$ cat config.mk
export PLATFORM = ihp-sg13g2
export DESIGN_NAME = pwm_ramp_ctrl_flat
export DESIGN_NICKNAME = d
export VERILOG_FILES = /design/src/rtl/pwm_ramp_ctrl_if.sv /design/src/rtl/pwm_ramp_ctrl.sv /design/src/flat_wrapper.sv
export SDC_FILE = /design/constraint.sdc
export NUM_CORES = 1
export LEC_CHECK = 0
export ABC_CLOCK_PERIOD_IN_PS = 1500
export BUFFER_PORTS_ARGS = -buffer_cell sg13g2_buf_2
export CAP_MARGIN = 20
export CORE_ASPECT_RATIO = 0.6
export CORE_MARGIN = 30
export CORE_UTILIZATION = 30
export CTS_CLUSTER_DIAMETER = 50
export DETAILED_ROUTE_END_ITERATION = 8
export PLACE_DENSITY = 0.53
export SYNTH_ARGS = -nofsm -noshare
export SYNTH_HDL_FRONTEND = slang
export SYNTH_SLANG_ARGS = --single-unit
export TNS_END_PERCENT = 50
$ cat constraint.sdc
create_clock -name clk -period 1.5 [get_ports clk]
set_input_delay 0.15 -clock clk [delete_from_list [all_inputs] [get_ports clk]]
set_output_delay 0.15 -clock clk [all_outputs]
set_load 0.03 [all_outputs]
$ cat src/rtl/pwm_ramp_ctrl_if.sv
// Command/status bundle between the SPI receive stage and the PWM ramp controller.
interface pwm_ramp_ctrl_if;
    logic [7:0] control_value;
    logic       enable;
    logic       pwm_out;
    logic [7:0] duty_cur;
    logic       at_target;

    modport master (
        output control_value,
        output enable,
        input  pwm_out,
        input  duty_cur,
        input  at_target
    );

    modport slave (
        input  control_value,
        input  enable,
        output pwm_out,
        output duty_cur,
        output at_target
    );
endinterface

$ cat src/rtl/pwm_ramp_ctrl.sv
// Slew-limited PWM driver: duty walks toward the SPI command at STEP per RAMP_DIV cycles,
// and the comparator only sees a new duty at the 256-cycle period boundary.
module pwm_ramp_ctrl #(
    parameter int RAMP_DIV = 1024,
    parameter int STEP     = 1
) (
    input  logic            clk,
    input  logic            rst,
    pwm_ramp_ctrl_if.slave  bus
);

    localparam int            PW        = $clog2(RAMP_DIV);
    localparam logic [PW-1:0] PRESC_MAX = PW'(RAMP_DIV - 1);
    localparam logic [8:0]    STEP9     = 9'(STEP);

    typedef enum logic [1:0] {HOLD, UP, DOWN} state_t;

    logic [7:0]    r_target;
    logic [7:0]    r_duty;
    logic [7:0]    r_shadow;
    logic [7:0]    r_pwm_cnt;
    logic [PW-1:0] r_presc;
    state_t        r_state;
    logic          r_pwm;
    logic          r_at;

    logic          w_tick;
    logic [7:0]    w_duty_nxt;
    state_t        w_state_nxt;

    // One step toward tgt, clamped so the result lands on tgt instead of passing it.
    function automatic logic [7:0] slew(input state_t st, input logic [7:0] tgt,
                                        input logic [7:0] cur);
        logic [8:0] diff;
        logic [8:0] mag;
        logic [8:0] res;
        diff = 9'd0;
        mag  = 9'd0;
        res  = {1'b0, cur};
        case (st)
            UP: begin
                diff = {1'b0, tgt} - {1'b0, cur};
                mag  = (diff < STEP9) ? diff : STEP9;
                res  = {1'b0, cur} + mag;
            end
            DOWN: begin
                diff = {1'b0, cur} - {1'b0, tgt};
                mag  = (diff < STEP9) ? diff : STEP9;
                res  = {1'b0, cur} - mag;
            end
            default: res = {1'b0, cur};
        endcase
        return res[7:0];
    endfunction

    function automatic state_t classify(input logic [7:0] tgt, input logic [7:0] cur);
        if (tgt > cur)
            return UP;
        else if (tgt < cur)
            return DOWN;
        else
            return HOLD;
    endfunction

    assign w_tick      = bus.enable && (r_presc == PRESC_MAX);
    assign w_duty_nxt  = w_tick ? slew(r_state, r_target, r_duty) : r_duty;
    // State looks ahead at the values target and duty will hold after this edge.
    assign w_state_nxt = classify(bus.control_value, w_duty_nxt);

    always_ff @(posedge clk or posedge rst) begin
        if (rst) begin
            r_target  <= 8'd0;
            r_duty    <= 8'd0;
            r_shadow  <= 8'd0;
            r_pwm_cnt <= 8'd0;
            r_presc   <= '0;
            r_state   <= HOLD;
            r_pwm     <= 1'b0;
            r_at      <= 1'b1;
        end else begin
            r_target <= bus.control_value;
            if (bus.enable) begin
                r_presc   <= (r_presc == PRESC_MAX) ? '0 : r_presc + PW'(1);
                r_pwm_cnt <= r_pwm_cnt + 8'd1;
                r_duty    <= w_duty_nxt;
                r_state   <= w_state_nxt;
                r_at      <= (w_state_nxt == HOLD);
            end else begin
                r_presc   <= '0;
                r_pwm_cnt <= 8'd0;
            end
            // Shadow reload at the period boundary keeps each PWM period glitch-free.
            if (r_pwm_cnt == 8'hFF)
                r_shadow <= r_duty;
            r_pwm <= bus.enable && (r_pwm_cnt < r_shadow);
        end
    end

    assign bus.pwm_out   = r_pwm;
    assign bus.duty_cur  = r_duty;
    assign bus.at_target = r_at;

endmodule

$ cat src/flat_wrapper.sv
// flat-port wrapper written by rule: the top's interface ports become plain ports
module pwm_ramp_ctrl_flat 
#(
    parameter int RAMP_DIV = 1024,
    parameter int STEP     = 1
)
  (clk, rst, bus_control_value, bus_enable, bus_pwm_out, bus_duty_cur, bus_at_target);
  pwm_ramp_ctrl_if bus_i ();
  input  logic clk;
  input  logic rst;
  input wire logic [$bits(bus_i.control_value)-1:0] bus_control_value;
  input wire logic [$bits(bus_i.enable)-1:0] bus_enable;
  output wire logic [$bits(bus_i.pwm_out)-1:0] bus_pwm_out;
  output wire logic [$bits(bus_i.duty_cur)-1:0] bus_duty_cur;
  output wire logic [$bits(bus_i.at_target)-1:0] bus_at_target;
  assign bus_i.control_value = bus_control_value;
  assign bus_i.enable = bus_enable;
  assign bus_pwm_out = bus_i.pwm_out;
  assign bus_duty_cur = bus_i.duty_cur;
  assign bus_at_target = bus_i.at_target;
  pwm_ramp_ctrl #(.RAMP_DIV(RAMP_DIV), .STEP(STEP)) u_core (.clk(clk), .rst(rst), .bus(bus_i));
endmodule
# ---- Word level (Yosys, flattened, before mapping)
# Index checks and enable logic that the tools add are counted.
dict set report word_totals {
  word_cells 35
  register_bits 46
}
dict set report classes {
  eq_ne 4
  mux 9
  n_lt_le_gt_ge 5
  add_sub_neg 6
  reduce_logical 3
}
# operator count
set op_table {}
lappend op_table {{$mux 8} 4}
lappend op_table {{$mux 10} 2}
lappend op_table {{$lt 9x1->1 const B} 2}
lappend op_table {{$sub 8x8->9} 2}
lappend op_table {{$lt 8x8->1} 2}
lappend op_table {{$pmux 8 s2} 1}
lappend op_table {{$add 10x1->10 const B} 1}
lappend op_table {{$eq 10x10->1 const B} 1}
lappend op_table {{$add 8x1->8 const B} 1}
lappend op_table {{$add 8x8->8} 1}
lappend op_table {{$eq 8x8->1 const B} 1}
lappend op_table {{$gt 8x8->1} 1}
lappend op_table {{$sub 8x8->8} 1}
lappend op_table {{$mux 2} 2}
lappend op_table {{$eq 2x1->1 const B} 1}
lappend op_table {{$eq 2x2->1 const B} 1}
lappend op_table {{$logic_and 1x1->1} 2}
lappend op_table {{$logic_not 2->1} 1}

# ---- Depth between registers and ports, before layout
# Gate-level depths: netlist of run 1.
dict set report depth {
  depth_word 10
  ltp_mapped 11
}

# ---- Worst setup path before layout of run 1
# No wires, ideal clock.
dict set report synth_path {
  path_kind {register to register}
  startpoint {register u_core.r_duty[3] (netlist: u_core.bus.duty_cur[3])}
  endpoint {register u_core.r_state[0]}
  period_less_slack_ns 1.806
  path_slack_ns -0.306
  t_arrival_ns 1.689
  n_path_buf 1
  stages_incl_launch_ff 11
  cell_sequence {dfrbpq_1 -> xor2_1 -> nor4_1 -> and2_1 -> buf_2 -> nor2_1 -> xor2_1 -> xnor2_1 -> or4_1 -> or4_1 -> and3_1}
}
dict set report synth_between {
  elab_chain_cells 8
}
# item line_no
set synth_lines {}
lappend synth_lines {{start: declaration} pwm_ramp_ctrl.sv:19} ;# logic [7:0] r_duty;
lappend synth_lines {{start signal: assignment} pwm_ramp_ctrl.sv:85} ;# r_duty <= w_duty_nxt;
lappend synth_lines {{$sub 8x8->9, on equally long branches} {pwm_ramp_ctrl.sv:47, pwm_ramp_ctrl.sv:42}}
lappend synth_lines {{$lt 9x1->1, on equally long branches} {pwm_ramp_ctrl.sv:48, pwm_ramp_ctrl.sv:43}}
lappend synth_lines {{$mux 8, on equally long branches} {pwm_ramp_ctrl.sv:48, pwm_ramp_ctrl.sv:43}}
lappend synth_lines {{$sub 8x8->8 / $add 8x8->8 (equally long branches)} {pwm_ramp_ctrl.sv:49, pwm_ramp_ctrl.sv:44}}
lappend synth_lines {{$pmux 8 s2} pwm_ramp_ctrl.sv:40} ;# case (st)
lappend synth_lines {{$mux 8 *} pwm_ramp_ctrl.sv:66} ;# assign w_duty_nxt = w_tick ? slew(r_state, r_target, r_duty) : r_duty;
lappend synth_lines {{$gt 8x8->1 *} pwm_ramp_ctrl.sv:57} ;# if (tgt > cur)
lappend synth_lines {{$mux 2 *} pwm_ramp_ctrl.sv:57}
lappend synth_lines {{end signal: assignment} pwm_ramp_ctrl.sv:86} ;# r_state <= w_state_nxt;
lappend synth_lines {{end: declaration} pwm_ramp_ctrl.sv:23} ;# state_t r_state;
# Mark *: on every way between the ends. The rest lies on a longest branch, timed or not.
# A chain may end at the register's enable or synchronous reset.

# ---- Final worst setup path of run 1
dict set report layout_path {
  startpoint {register u_core.r_presc[2]}
  endpoint {register u_core.r_state[0]}
}
dict set report layout_between {
  elab_chain_cells 5
}
# item line_no
set layout_lines {}
lappend layout_lines {{start: declaration} pwm_ramp_ctrl.sv:22} ;# logic [PW-1:0] r_presc;
lappend layout_lines {{start signal: assignment} pwm_ramp_ctrl.sv:83} ;# r_presc <= (r_presc == PRESC_MAX) ? '0 : r_presc + PW'(1);
lappend layout_lines {{$eq 10x10->1} pwm_ramp_ctrl.sv:65} ;# assign w_tick = bus.enable && (r_presc == PRESC_MAX);
lappend layout_lines {{$logic_and 1x1->1} pwm_ramp_ctrl.sv:65}
lappend layout_lines {{$mux 8} pwm_ramp_ctrl.sv:66}
lappend layout_lines {{$gt 8x8->1} pwm_ramp_ctrl.sv:57}
lappend layout_lines {{$mux 2} pwm_ramp_ctrl.sv:57}
# Every way passes these cells.

==> results of run 1 <==
## state kept, by name, indices dropped and copies added (netlist names)
signal / count
u_core.r_presc: 10
u_core.bus.duty_cur: 8
u_core.bus.at_target: 1
u_core.r_state: 2
u_core.r_target: 8
u_core.r_pwm_cnt: 8
u_core.bus.pwm_out: 1
u_core.r_shadow: 8
## layout make-up
cell class / count / area (um2)
clock buffer: 13 / 241
clock inverter: 2 / 10.9
fill: 991 / 9280
inverter: 22 / 120
multi-input combinational: 205 / 2270
sequential: 46 / 2280
timing repair buffer: 123 / 1000
## repair_timing
| action | CTS | global route |
|---|---|---|
| pin swaps | 5 | 5 |
| resized for setup | 1 | 3 |
| endpoints found under the setup margin | 3 | 4 |
| setup buffers | 19 | 2 |
## worst register-to-register path: cells and delay by family, from the launching register on
family / cells / stage delay [ns]
xor gates and xnor gates: 1 / 0.12
DFF: 1 / 0.19
and+or+nand+nor: 6 / 1.06
AOI/OAI and AO/OA: 2 / 0.27
## final timing paths
kind,from,to,slack [ns],cells past startpoint
max in group asynchronous,rst,u_core.bus.duty_cur[0],0.76,4
worst min register to register,u_core.r_shadow[3],u_core.r_shadow[3],0.31,2
worst max register to register,u_core.r_presc[2],u_core.r_state[0],-0.24,9
min in group asynchronous,rst,u_core.bus.duty_cur[7],0.31,2
worst min-delay path,bus_control_value[3],u_core.r_target[3],0.06,1
worst max-delay path,u_core.r_presc[2],u_core.r_state[0],-0.24,9
## stage by stage
stage / area [um2] / power, mW / utilization
detailed placement: 5510 / 1.80 / 0.363
floorplan: 4770 / 1.76 / -
global route: 5910 / 2.67 / 0.389
global placement: 5510 / 1.80 / 0.363
CTS: 5900 / 2.61 / 0.388
finish: 5910 / 2.59 / 0.389
## power breakdown
group          internal [mW]  total [mW]  switching [mW]
registers               1.66        1.67          0.0100
logic                 0.0500       0.113          0.0626
clock network          0.475       0.805           0.329
## cells by family (layout without fill, tap and decap cells)
| logic type | count (synthesis) | after routing | synth area share |
|---|---|---|---|
| AND/OR/NAND/NOR | 121 | 121 | 0.248 |
| flip-flops | 46 | 46 | 0.480 |
| AO/OA/AOI/OAI | 38 | 38 | 0.0820 |
| XOR/XNOR | 38 | 38 | 0.118 |
| buffers and inverters | 31 | 160 | 0.0410 |
| multiplexers | 8 | 8 | 0.0309 |
## metal layers
layer | track usage | vias to the layer above | share of wire
Metal5 | 0 | - | 0
Metal3 | 0.0778 | 24 | 0.52
Metal1 | - | 1259 | -
Metal4 | 0 | 0 | 0.0098
Metal2 | 0.0822 | 1031 | 0.47
## cells in the final DEF (no fill, tap or decap), types with 12 or more instances in the layout
cell type / instances
buf_1: 90
xor2_1: 12
nand2_1: 16
dfrbpq_1: 34
nor2_1: 14
xnor2_1: 26
o21ai_1: 18
dfrbpq_2: 12
nand3_1: 13
inv_1: 24
buf_2: 33
and2_1: 24
==> impl_results.md, run 1 <==
* Setup repair after global routing missed its margin: yes
* Most common cell type on the critical path: or4_1
* Sinks on Clock Net at 46
* Total Wirelength at 9.92 mm
* Avg Vias per Cell at 5.63
* Tightest hold margin at about 0.064 ns
* Die height at 157 um
* Proportion of netlist area held by the largest area contributor at 0.480
* Last weighted congestion value of the routability-driven placer at between 0.4 and 0.5
* Static Leak at 602 nW
* Number of buffers added by the clock tree synthesis step at 9
* Minimum clock period after layout at roughly 1.7 ns
* Routed Metal4 length at 97 um
* Worst setup skew after layout at about 0.0043 ns
* Cell types with the highest counts after synthesis: dfrbpq_1, xnor2_1, and2_1, inv_1, o21ai_1
* Overall Global Routing Usage at 0.0400
* Clock transition at the registers of the reported paths at 0.03 ns
* Status: complete, but fails checks
* Worst-Skew Late Latency at ~0.18 ns
* Yosys top cell by area: dfrbpq_1
* Detail Route Antenna Nets at 0
* Finished Layout Cells at around 410
* Summed instance area of the synthesized netlist at between 4000 and 5000 um2
* Maximum number of pins on one net before global-route repair at 9
* Total number of nets in the final design at 418
* Ratio of total power to cell area at about 440 nW/um2
* Final count of hold timing violations at 0
* Required time worst endpoint at 1.57 ns
* Antenna violations before repair at 0
* Initial Util at 0.309
* Wire per inst at around 24 um
* Tap Cells at 0
* Vias at about 2300
* DR WL Metal3 at just over 5 mm
* Port Buf Inserts at 20
* Max cap viols at 0
* Total setup violations reported at the end of the flow at 4
* Series of cell instances along the critical path: nand4_1 > or4_1 > a21o_1 > o21ai_1 > nand2_1 > xor2_1 > or4_1 > or4_1 > and3_1
* Maximum net fanout on the critical path at 4
* IO Count at 21
* Library cell with the highest instance count after synthesis: dfrbpq_1
* Detailed-routing wirelength on Metal2 at 4.68 mm
* TritonCTS clock tree: done
* Area of the core region at between 15000 and 20000 um2
* Pins Over Slew Limit at 0
* Crit end category: flip-flop
* Total die area at around 35000 um2
* Number of max-fanout violations in the final report at 0
* Row count at 25
* # placed instances at 377
* Root Driver: buf_8
* Proportion of layout cells with a drive suffix above 1 at 0.163
* Cell class contributing the biggest share of worst-path delay: simple AND/OR/NAND/NOR gates
* Mapped Avg Cell Area at between 15 and 20 um2
* Quantity of hold-fixing buffers added after cts at 0
* Critical Path Slowest Stage Cell: or4_1
* Number of synthesized register bits at 46
* Transition time at the pin with the least slew margin at roughly 0.25 ns
* Area grow syn2layout at 26.1%
* Synth Net Count at just under 300
* Seq/Total Area, Yosys at 0.480
* Number of buffers on the longest clock path at 2
* Count of warnings emitted by yosys at 1
* Clock H-tree levels at 3
* Type of origin of the critical path: flip-flop
* DRT iter0 DRCs at around 150
* Critical path buffers and inverters at 0
* Post-synthesis cell count at approximately 280
* Final HPWL DP at 7.77 mm
* Stage delay of the slowest cell on the critical path at about 0.27 ns
* F_max at ~0.58 GHz
* Number of remaining DRC errors at 0
* GRT overflow at 0
* Top flip-flop cell by instance count after synthesis: dfrbpq_1
* Chip Width at between 200 and 250 um
* Headroom to the max-slew limit at 0.900
* Violated checks: setup timing
* Hold Path Class: in -> reg
* Worst EP arrival at around 1.8 ns
* Setup Slack @ Placement at -0.276 ns
* Vias in the first global route at 2522
* Sum of negative setup slack at -0.897 ns
* Final WS setup at -0.238 ns
* Wire length of the first global-routing pass at ~16 mm
* Count of inserted antenna diode cells at 0
* Cell types occupying the most area after synthesis: dfrbpq_1, xnor2_1, and2_1, xor2_1, o21ai_1
* Critical path class: reg -> reg
* Iteration count of the initial detailed-routing pass at 4
* Portion of the clock cycle consumed by the worst path in the final layout at 1.16
* Maximum ir drop on the vdd rail at 9530 uV
* Count of different cell masters after synthesis at 33
Power figures use the tool's default switching activity.
==> run 2, diff against run 1 <==
ABC_CLOCK_PERIOD_IN_PS = 1800   (was 1500)
PLACE_DENSITY = 0.51   (was 0.53)
clock period = 1.8 ns   (was 1.5 ns; I/O delays follow)
==> run 2 against run 1 <==
  * The run now ends clean
  * Count of clock-buffer cells in the layout shrank 4
  * Via count fell by 7.5%
  * Cell count fell by 10%
  * Critical path depth up 3
  * Sequential power fell by 16%
  * Maximum frequency hardly changed
  * Largest cell class is now multi-input gates
==> impl_results.md, run 2 (synthesized netlist as in run 1, its figures left out) <==
* TritonCTS clock tree: done
* Switching power at 315 uW (-22%)
* Detail Route Antenna Nets at 0 (unchanged)
* Clock H-tree levels at 3 (unchanged)
* Most common cell after layout, fill and taps aside: buf_1
* Clock transition at the registers of the reported paths at 0.03 ns (about the same)
* Maximum number of pins on one net before global-route repair at 9 (unchanged)
* Total Wirelength at 9.05 mm (-8.8%)
* Number of max-fanout violations in the final report at 0 (unchanged)
* Portion of the clock cycle consumed by the worst path in the final layout at 0.966 (-0.193)
* Quantity of hold-fixing buffers added after cts at 0 (unchanged)
* Transition time at the pin with the least slew margin at 0.259 ns (+0.00847 ns)
* Root Driver: buf_8
* Critical path class: reg -> reg
* Hold Path Class: in -> reg
* Port Buf Inserts at 20 (unchanged)
* Fin area at 5580 um2 (-5.6%)
* Count of inserted antenna diode cells at 0 (unchanged)
* Overall Global Routing Usage at 0.0355 (-0.00448)
* Total die area at 34700 um2 (unchanged)
* Die height at 157 um (unchanged)
* Worst EP arrival at 1.79 ns (about the same)
* Static Leak at 626 nW (+4.0%)
* Vias in the first global route at 2288 (-9.3%)
* Wire per inst at 24.5 um (+1.3%)
* Crit end category: flip-flop
* Number of remaining DRC errors at 0 (unchanged)
* Type of origin of the critical path: flip-flop
* Top register by number of flip-flops: u_core.r_presc
* Post-detailed-placement cell area at 5220 um2 (-5.3%)
* Final HPWL DP at 7.19 mm (-7.4%)
* Sinks on Clock Net at 46 (unchanged)
* Switching part of the total power at 0.149 (-0.00615)
* Setup repair after global routing missed its margin: yes
* Area grow syn2layout at 19.0%
* Last weighted congestion value of the routability-driven placer at 0.472 (-1.3%)
* Initial Util at 0.309 (unchanged)
* Maximum net fanout on the critical path at 5 (+1)
* Wire length of the first global-routing pass at 14.0 mm (-11%)
* IO Count at 21 (unchanged)
* Sum of negative setup slack at 0 ns (+0.897 ns)
* Required time worst endpoint at 1.85 ns (+0.28 ns)
* Total setup violations reported at the end of the flow at 0 (-4)
* Chip Width at 221 um (unchanged)
* Maximum ir drop on the vdd rail at 4710 uV (-51%)
* Comb power frac at 0.042 (about the same)
* Minimum clock period after layout at 1.74 ns (+0.000810 ns)
* Ratio of total power to cell area at 378 nW/um2 (-14%)
* Tap Cells at 0 (unchanged)
* Sequential share of power at 0.661 (+0.015)
* Number of buffers added by the clock tree synthesis step at 9 (unchanged)
* DRT iter0 DRCs at 85 (-41%)
* Iteration count of the initial detailed-routing pass at 4 (unchanged)
* Total number of nets in the final design at 381 (-8.9%)
* Antenna violations before repair at 0 (unchanged)
* Post-Route Utilization at 0.367 (-0.0217)
* Status: finished clean
* Number of buffers on the longest clock path at 2 (unchanged)
* Area of the core region at 15200 um2 (unchanged)
* Vias at 2141 (-7.5%)
* Max cap viols at 0 (unchanged)
* Worst-Skew Late Latency at 0.17 ns (about the same)
* Proportion of layout cells with a drive suffix above 1 at 0.162 (-0.000855)
* Clk network pwr share at 0.297 (-0.014)
* Flip-flop count of the largest register, all copies and words added at 10 (unchanged)
* Final count of hold timing violations at 0 (unchanged)
* Headroom to the max-slew limit at 0.897 (-0.00338)
* Total internal power at 1.80 mW (-18%)
* Worst setup skew after layout at 0.00389 ns (-0.000398 ns)
* Avg Vias per Cell at 5.79 (+2.8%)
* Pins Over Slew Limit at 0 (unchanged)
* Reg2Reg Setup Slack at 0.06 ns (+0.30 ns)
* Most used cells in the layout excluding fill and tap cells: buf_1, dfrbpq_1, buf_2
* F_max at 0.575 GHz (about the same)
* Row count at 25 (unchanged)
* GRT overflow at 0 (unchanged)
-- run 2: cell types whose count changed in the layout (fill, tap and decap cells not counted), moves of 2 or more --
cell / change
buf_1: -38
dfrbpq_2: -6
dfrbpq_1: +6
and2_1: -2
and2_2: +2
-- run 2: layer usage --
metal | vias to the layer above | wire length (um) | share of wire | track usage
Metal2 | 949 | 4100 | 0.45 | 0.0703
Metal1 | 1177 | - | - | -
Metal5 | - | 0 | 0 | 0
Metal3 | 15 | 4890 | 0.54 | 0.0712
Metal4 | 0 | 61 | 0.0067 | 0
-- run 2: stage by stage --
stage	hold WS, ns	worst slack [ns]	total power [mW]	cells
after floorplan	0.212	0.0515	1.46	282
after global placement	0.281	-0.00821	1.49	346
after detailed placement	0.278	-0.00779	1.49	346
after CTS	0.0896	0.0212	2.12	357
after global routing	0.0865	-0.0366	2.17	370
final	0.102	0.0616	2.11	370
-- run 2: cell type report --
cell class	instances	area [um2]
fillers	971	9610
multi-input cells	205	2270
flip-flops and latches	46	2260
repair buffers	86	706
clock buffers	9	212
inverters	22	120
clock inverters	2	10.9
-- run 2: timing repair --
item,4_1_cts,5_1_grt
resized for setup,0,17
setup endpoints to repair,2,3
setup buffers,0,13
pin swaps,1,25
-- run 2: power groups by stage --
| stage | logic (mW) | registers (mW) | clock network, mW |
|---|---|---|---|
| final | 0.0893 | 1.40 | 0.627 |
| after global routing | 0.0994 | 1.40 | 0.670 |
| after CTS | 0.0884 | 1.39 | 0.642 |
| after detailed placement | 0.0874 | 1.41 | 0 |
| after global placement | 0.0884 | 1.41 | 0 |
| after floorplan | 0.0537 | 1.41 | 0 |
-- run 2: path summary, 6_finish.rpt --
path	from	end	cells past startpoint
hold / removal	bus_control_value[3]	u_core.r_target[3]	1
hold reg to reg	u_core.r_pwm_cnt[0]	u_core.r_pwm_cnt[0]	1
setup reg to reg	u_core.r_presc[6]	u_core.r_state[0]	12
setup / recovery	u_core.r_presc[6]	u_core.r_state[0]	12
max in group asynchronous	rst	u_core.r_target[7]	4
min in group asynchronous	rst	u_core.r_pwm_cnt[1]	2
-- run 2: critical path: stages, from the launching register on --
cell      delay, ns
dfrbpq_1       0.18
buf_2          0.09
and4_1         0.17
nand3_1        0.12
buf_2          0.13
or3_2          0.18
o21ai_1        0.12
buf_1          0.10
and3_1         0.12
a21oi_1        0.07
and3_1         0.10
o21ai_1        0.12
and3_1         0.13
==> run 3, diff against run 2 <==
CELL_PAD_IN_SITES_DETAIL_PLACEMENT = 0   (was not set)
CELL_PAD_IN_SITES_GLOBAL_PLACEMENT = 1   (was not set)
GPL_TIMING_DRIVEN = 0   (was not set)
PLACE_DENSITY = 0.59   (was 0.51)
==> run 3 against run 2 <==
  * The flow now finishes with violations (setup timing)
  * Core utilization rose by 0.82 points
  * Sequential share of layout area is 0.70 points lower
  * Count of clock-buffer cells in the layout unchanged
  * Non-clock buffer count rose by 2
  * Clock skew about the same
  * Combinational power grew 0.6%
  * Clock power grew 0.8%
  * Via count grew 3.2%
  * Final area rose by 2.2%
  * Highest routed layer unchanged
  * Critical endpoint unchanged
==> impl_results.md, run 3 (synthesized netlist as in run 1, its figures left out) <==
* Count of inserted antenna diode cells at 0 (unchanged)
* Maximum number of pins on one net before global-route repair at 9 (unchanged)
* Required time worst endpoint at 1.86 ns (about the same)
* Setup repair after global routing missed its margin: yes
* Top register by number of flip-flops: u_core.r_presc
* Overall Global Routing Usage at 0.0407 (+0.00515)
* End point of the critical path: u_core.r_state[0]
* Number of max-fanout violations in the final report at 0 (unchanged)
* Critical path class: reg -> reg
* Stage delay of the slowest cell on the critical path at 0.22 ns (+0.04 ns)
* Detail Route Antenna Nets at 0 (unchanged)
* Proportion of layout cells with a drive suffix above 1 at 0.194 (+0.0314)
* GRT overflow at 0 (unchanged)
* TritonCTS clock tree: done
* Die height at 157 um (unchanged)
* Static Leak at 617 nW (-1.4%)
* Total setup violations reported at the end of the flow at 3 (+3)
* Series of cell instances along the critical path: xor2_1 > nor4_2 > buf_1 > buf_1 > a221oi_1 > buf_2 > xnor2_1 > xnor2_1 > or4_1 > o21ai_1 > and3_1
* Number of buffers added by the clock tree synthesis step at 9 (unchanged)
* Hold Path Class: in -> reg
* Area grow syn2layout at 21.7%
* Wire per inst at 27.9 um (+14%)
* Final WS setup at -0.139 ns (-0.200 ns)
* Max cap viols at 0 (unchanged)
* Ratio of total power to cell area at 371 nW/um2 (-1.8%)
* Number of remaining DRC errors at 0 (unchanged)
* Sinks on Clock Net at 46 (unchanged)
* Number of fill cells in the layout at 988 (+1.8%)
* Type of origin of the critical path: flip-flop
* Tap Cells at 0 (unchanged)
* Port Buf Inserts at 19 (-5.0%)
* Total die area at 34700 um2 (unchanged)
* Reg2reg start: u_core.bus.duty_cur[1]
* Critical Path Slowest Stage Cell: dfrbpq_2
* Clock H-tree levels at 3 (unchanged)
* Last weighted congestion value of the routability-driven placer at 0.466 (-1.1%)
* Total number of nets in the final design at 383 (+0.52%)
* Maximum ir drop on the vdd rail at 3880 uV (-18%)
* Worst-Skew Late Latency at 0.18 ns (about the same)
* Crit end category: flip-flop
* Startpoint of the lowest-slack hold path: bus_control_value[3]
* Critical path startpoint: u_core.bus.duty_cur[1]
* Antenna violations before repair at 0 (unchanged)
* Clock transition at the registers of the reported paths at 0.03 ns (about the same)
* IO Count at 21 (unchanged)
* Reg2Reg Capture Point: u_core.r_state[0]
* Total Wirelength at 10.4 mm (+15%)
* Initial Util at 0.309 (unchanged)
* Number of buffers on the longest clock path at 2 (unchanged)
* Worst EP arrival at 2.00 ns (+0.21 ns)
* Minimum clock period after layout at 1.94 ns (+0.200 ns)
* Most used cells in the layout excluding fill and tap cells: buf_1, dfrbpq_1, buf_2, xnor2_1, inv_1
* Row count at 25 (unchanged)
* Setup Slack @ Placement at -0.286 ns (-0.278 ns)
* Transition time at the pin with the least slew margin at 0.251 ns (-0.00840 ns)
* Violated checks: setup timing
* Crit. path cell count at 11 (-1)
* Vias in the first global route at 2352 (+2.8%)
* Wire length of the first global-routing pass at 15.6 mm (+11%)
* Vias at 2209 (+3.2%)
* Iteration count of the initial detailed-routing pass at 4 (unchanged)
* Critical path buffers and inverters at 3 (unchanged)
* Most common cell after layout, fill and taps aside: buf_1
* DRT iter0 DRCs at 145 (+71%)
* Portion of the clock cycle consumed by the worst path in the final layout at 1.08 (+0.111)
* F_max at 0.516 GHz (-10%)
* Status: complete, but fails checks
* Flip-flop count of the largest register, all copies and words added at 10 (unchanged)
* Pins Over Slew Limit at 0 (unchanged)
* Final HPWL DP at 7.53 mm (+4.7%)
* Worst r2r path cells at 11 (-1)
* Cell class contributing the biggest share of worst-path delay: simple AND/OR/NAND/NOR gates
* Quantity of hold-fixing buffers added after cts at 0 (unchanged)
* Total power at 2.12 mW (+0.35%)
* Maximum net fanout on the critical path at 8 (+3)
* Avg Vias per Cell at 5.94 (+2.6%)
* Reg2Reg Setup Slack at -0.14 ns (-0.20 ns)
* Final count of hold timing violations at 0 (unchanged)
* Area of the core region at 15200 um2 (unchanged)
* Headroom to the max-slew limit at 0.900 (+0.00335)
* Root Driver: buf_8
* Chip Width at 221 um (unchanged)
* Worst setup skew after layout at 0.00436 ns (+0.000470 ns)
## run 3: cell types whose count changed in the layout (fill, tap and decap cells not counted), moves of 2 or more
cell | before | now
dfrbpq_1 | 40 | 34
buf_8 | 10 | 14
a21oi_2 | 0 | 2
buf_4 | 1 | 4
a21oi_1 | 7 | 5
dfrbpq_2 | 6 | 12
buf_2 | 32 | 26
## run 3: through the flow
stage / instances / hold slack, ns / TNS [ns] / utilization / instance area [um2]
3_5_place_dp: 318 / 0.284 / -0.791 / 0.329 / 5000
5_1_grt: 372 / 0.0837 / -0.557 / 0.376 / 5710
3_3_place_gp: 301 / 0.279 / -0.565 / 0.321 / 4870
2_1_floorplan: 282 / 0.212 / 0 / - / 4700
4_1_cts: 359 / 0.0889 / 0 / 0.370 / 5620
6_report: 372 / 0.103 / -0.279 / 0.376 / 5710
## run 3: what timing repair did
action | in CTS | in global routing
setup buffers | 31 | 14
pin swaps | 26 | 11
endpoints found under the setup margin | 3 | 3
resized for setup | 39 | 1
hold endpoints to repair | 0 | 0
## run 3: how the worst min path moves through the flow
stage / endpoint / slack (ns) / cells after the start
global placement: u_core.r_target[3] / 0.28 / 1
finish: u_core.r_target[3] / 0.10 / 1
CTS: u_core.r_target[3] / 0.09 / 1
detailed placement: u_core.r_target[3] / 0.28 / 1
floorplan: u_core.r_target[0] / 0.21 / 0
global route: u_core.r_target[3] / 0.08 / 1
## run 3: where the power goes
part	internal, mW	switching (mW)
Combinational	0.0390	0.0507
Clock	0.371	0.260
Sequential	1.39	0.0106
Total	1.80	0.322
## run 3: metal layers
| metal | vias up | global-route usage | routed length [um] |
|---|---|---|---|
| Metal4 | 0 | 0 | 253 |
| Metal2 | 977 | 0.0802 | 4640 |
| Metal3 | 46 | 0.0818 | 5480 |
| Metal5 | - | 0 | 0 |
| Metal1 | 1186 | - | - |
## run 3: layout make-up
type	count	area (um2)	area share
multi-input combinational	205	2290	0.402
sequential	46	2280	0.399
timing repair buffer	81	709	0.124
inverter	22	120	0.0210
buffer	7	87.1	0.0153
clock buffer	9	212	0.0372
clock inverter	2	10.9	0.00191
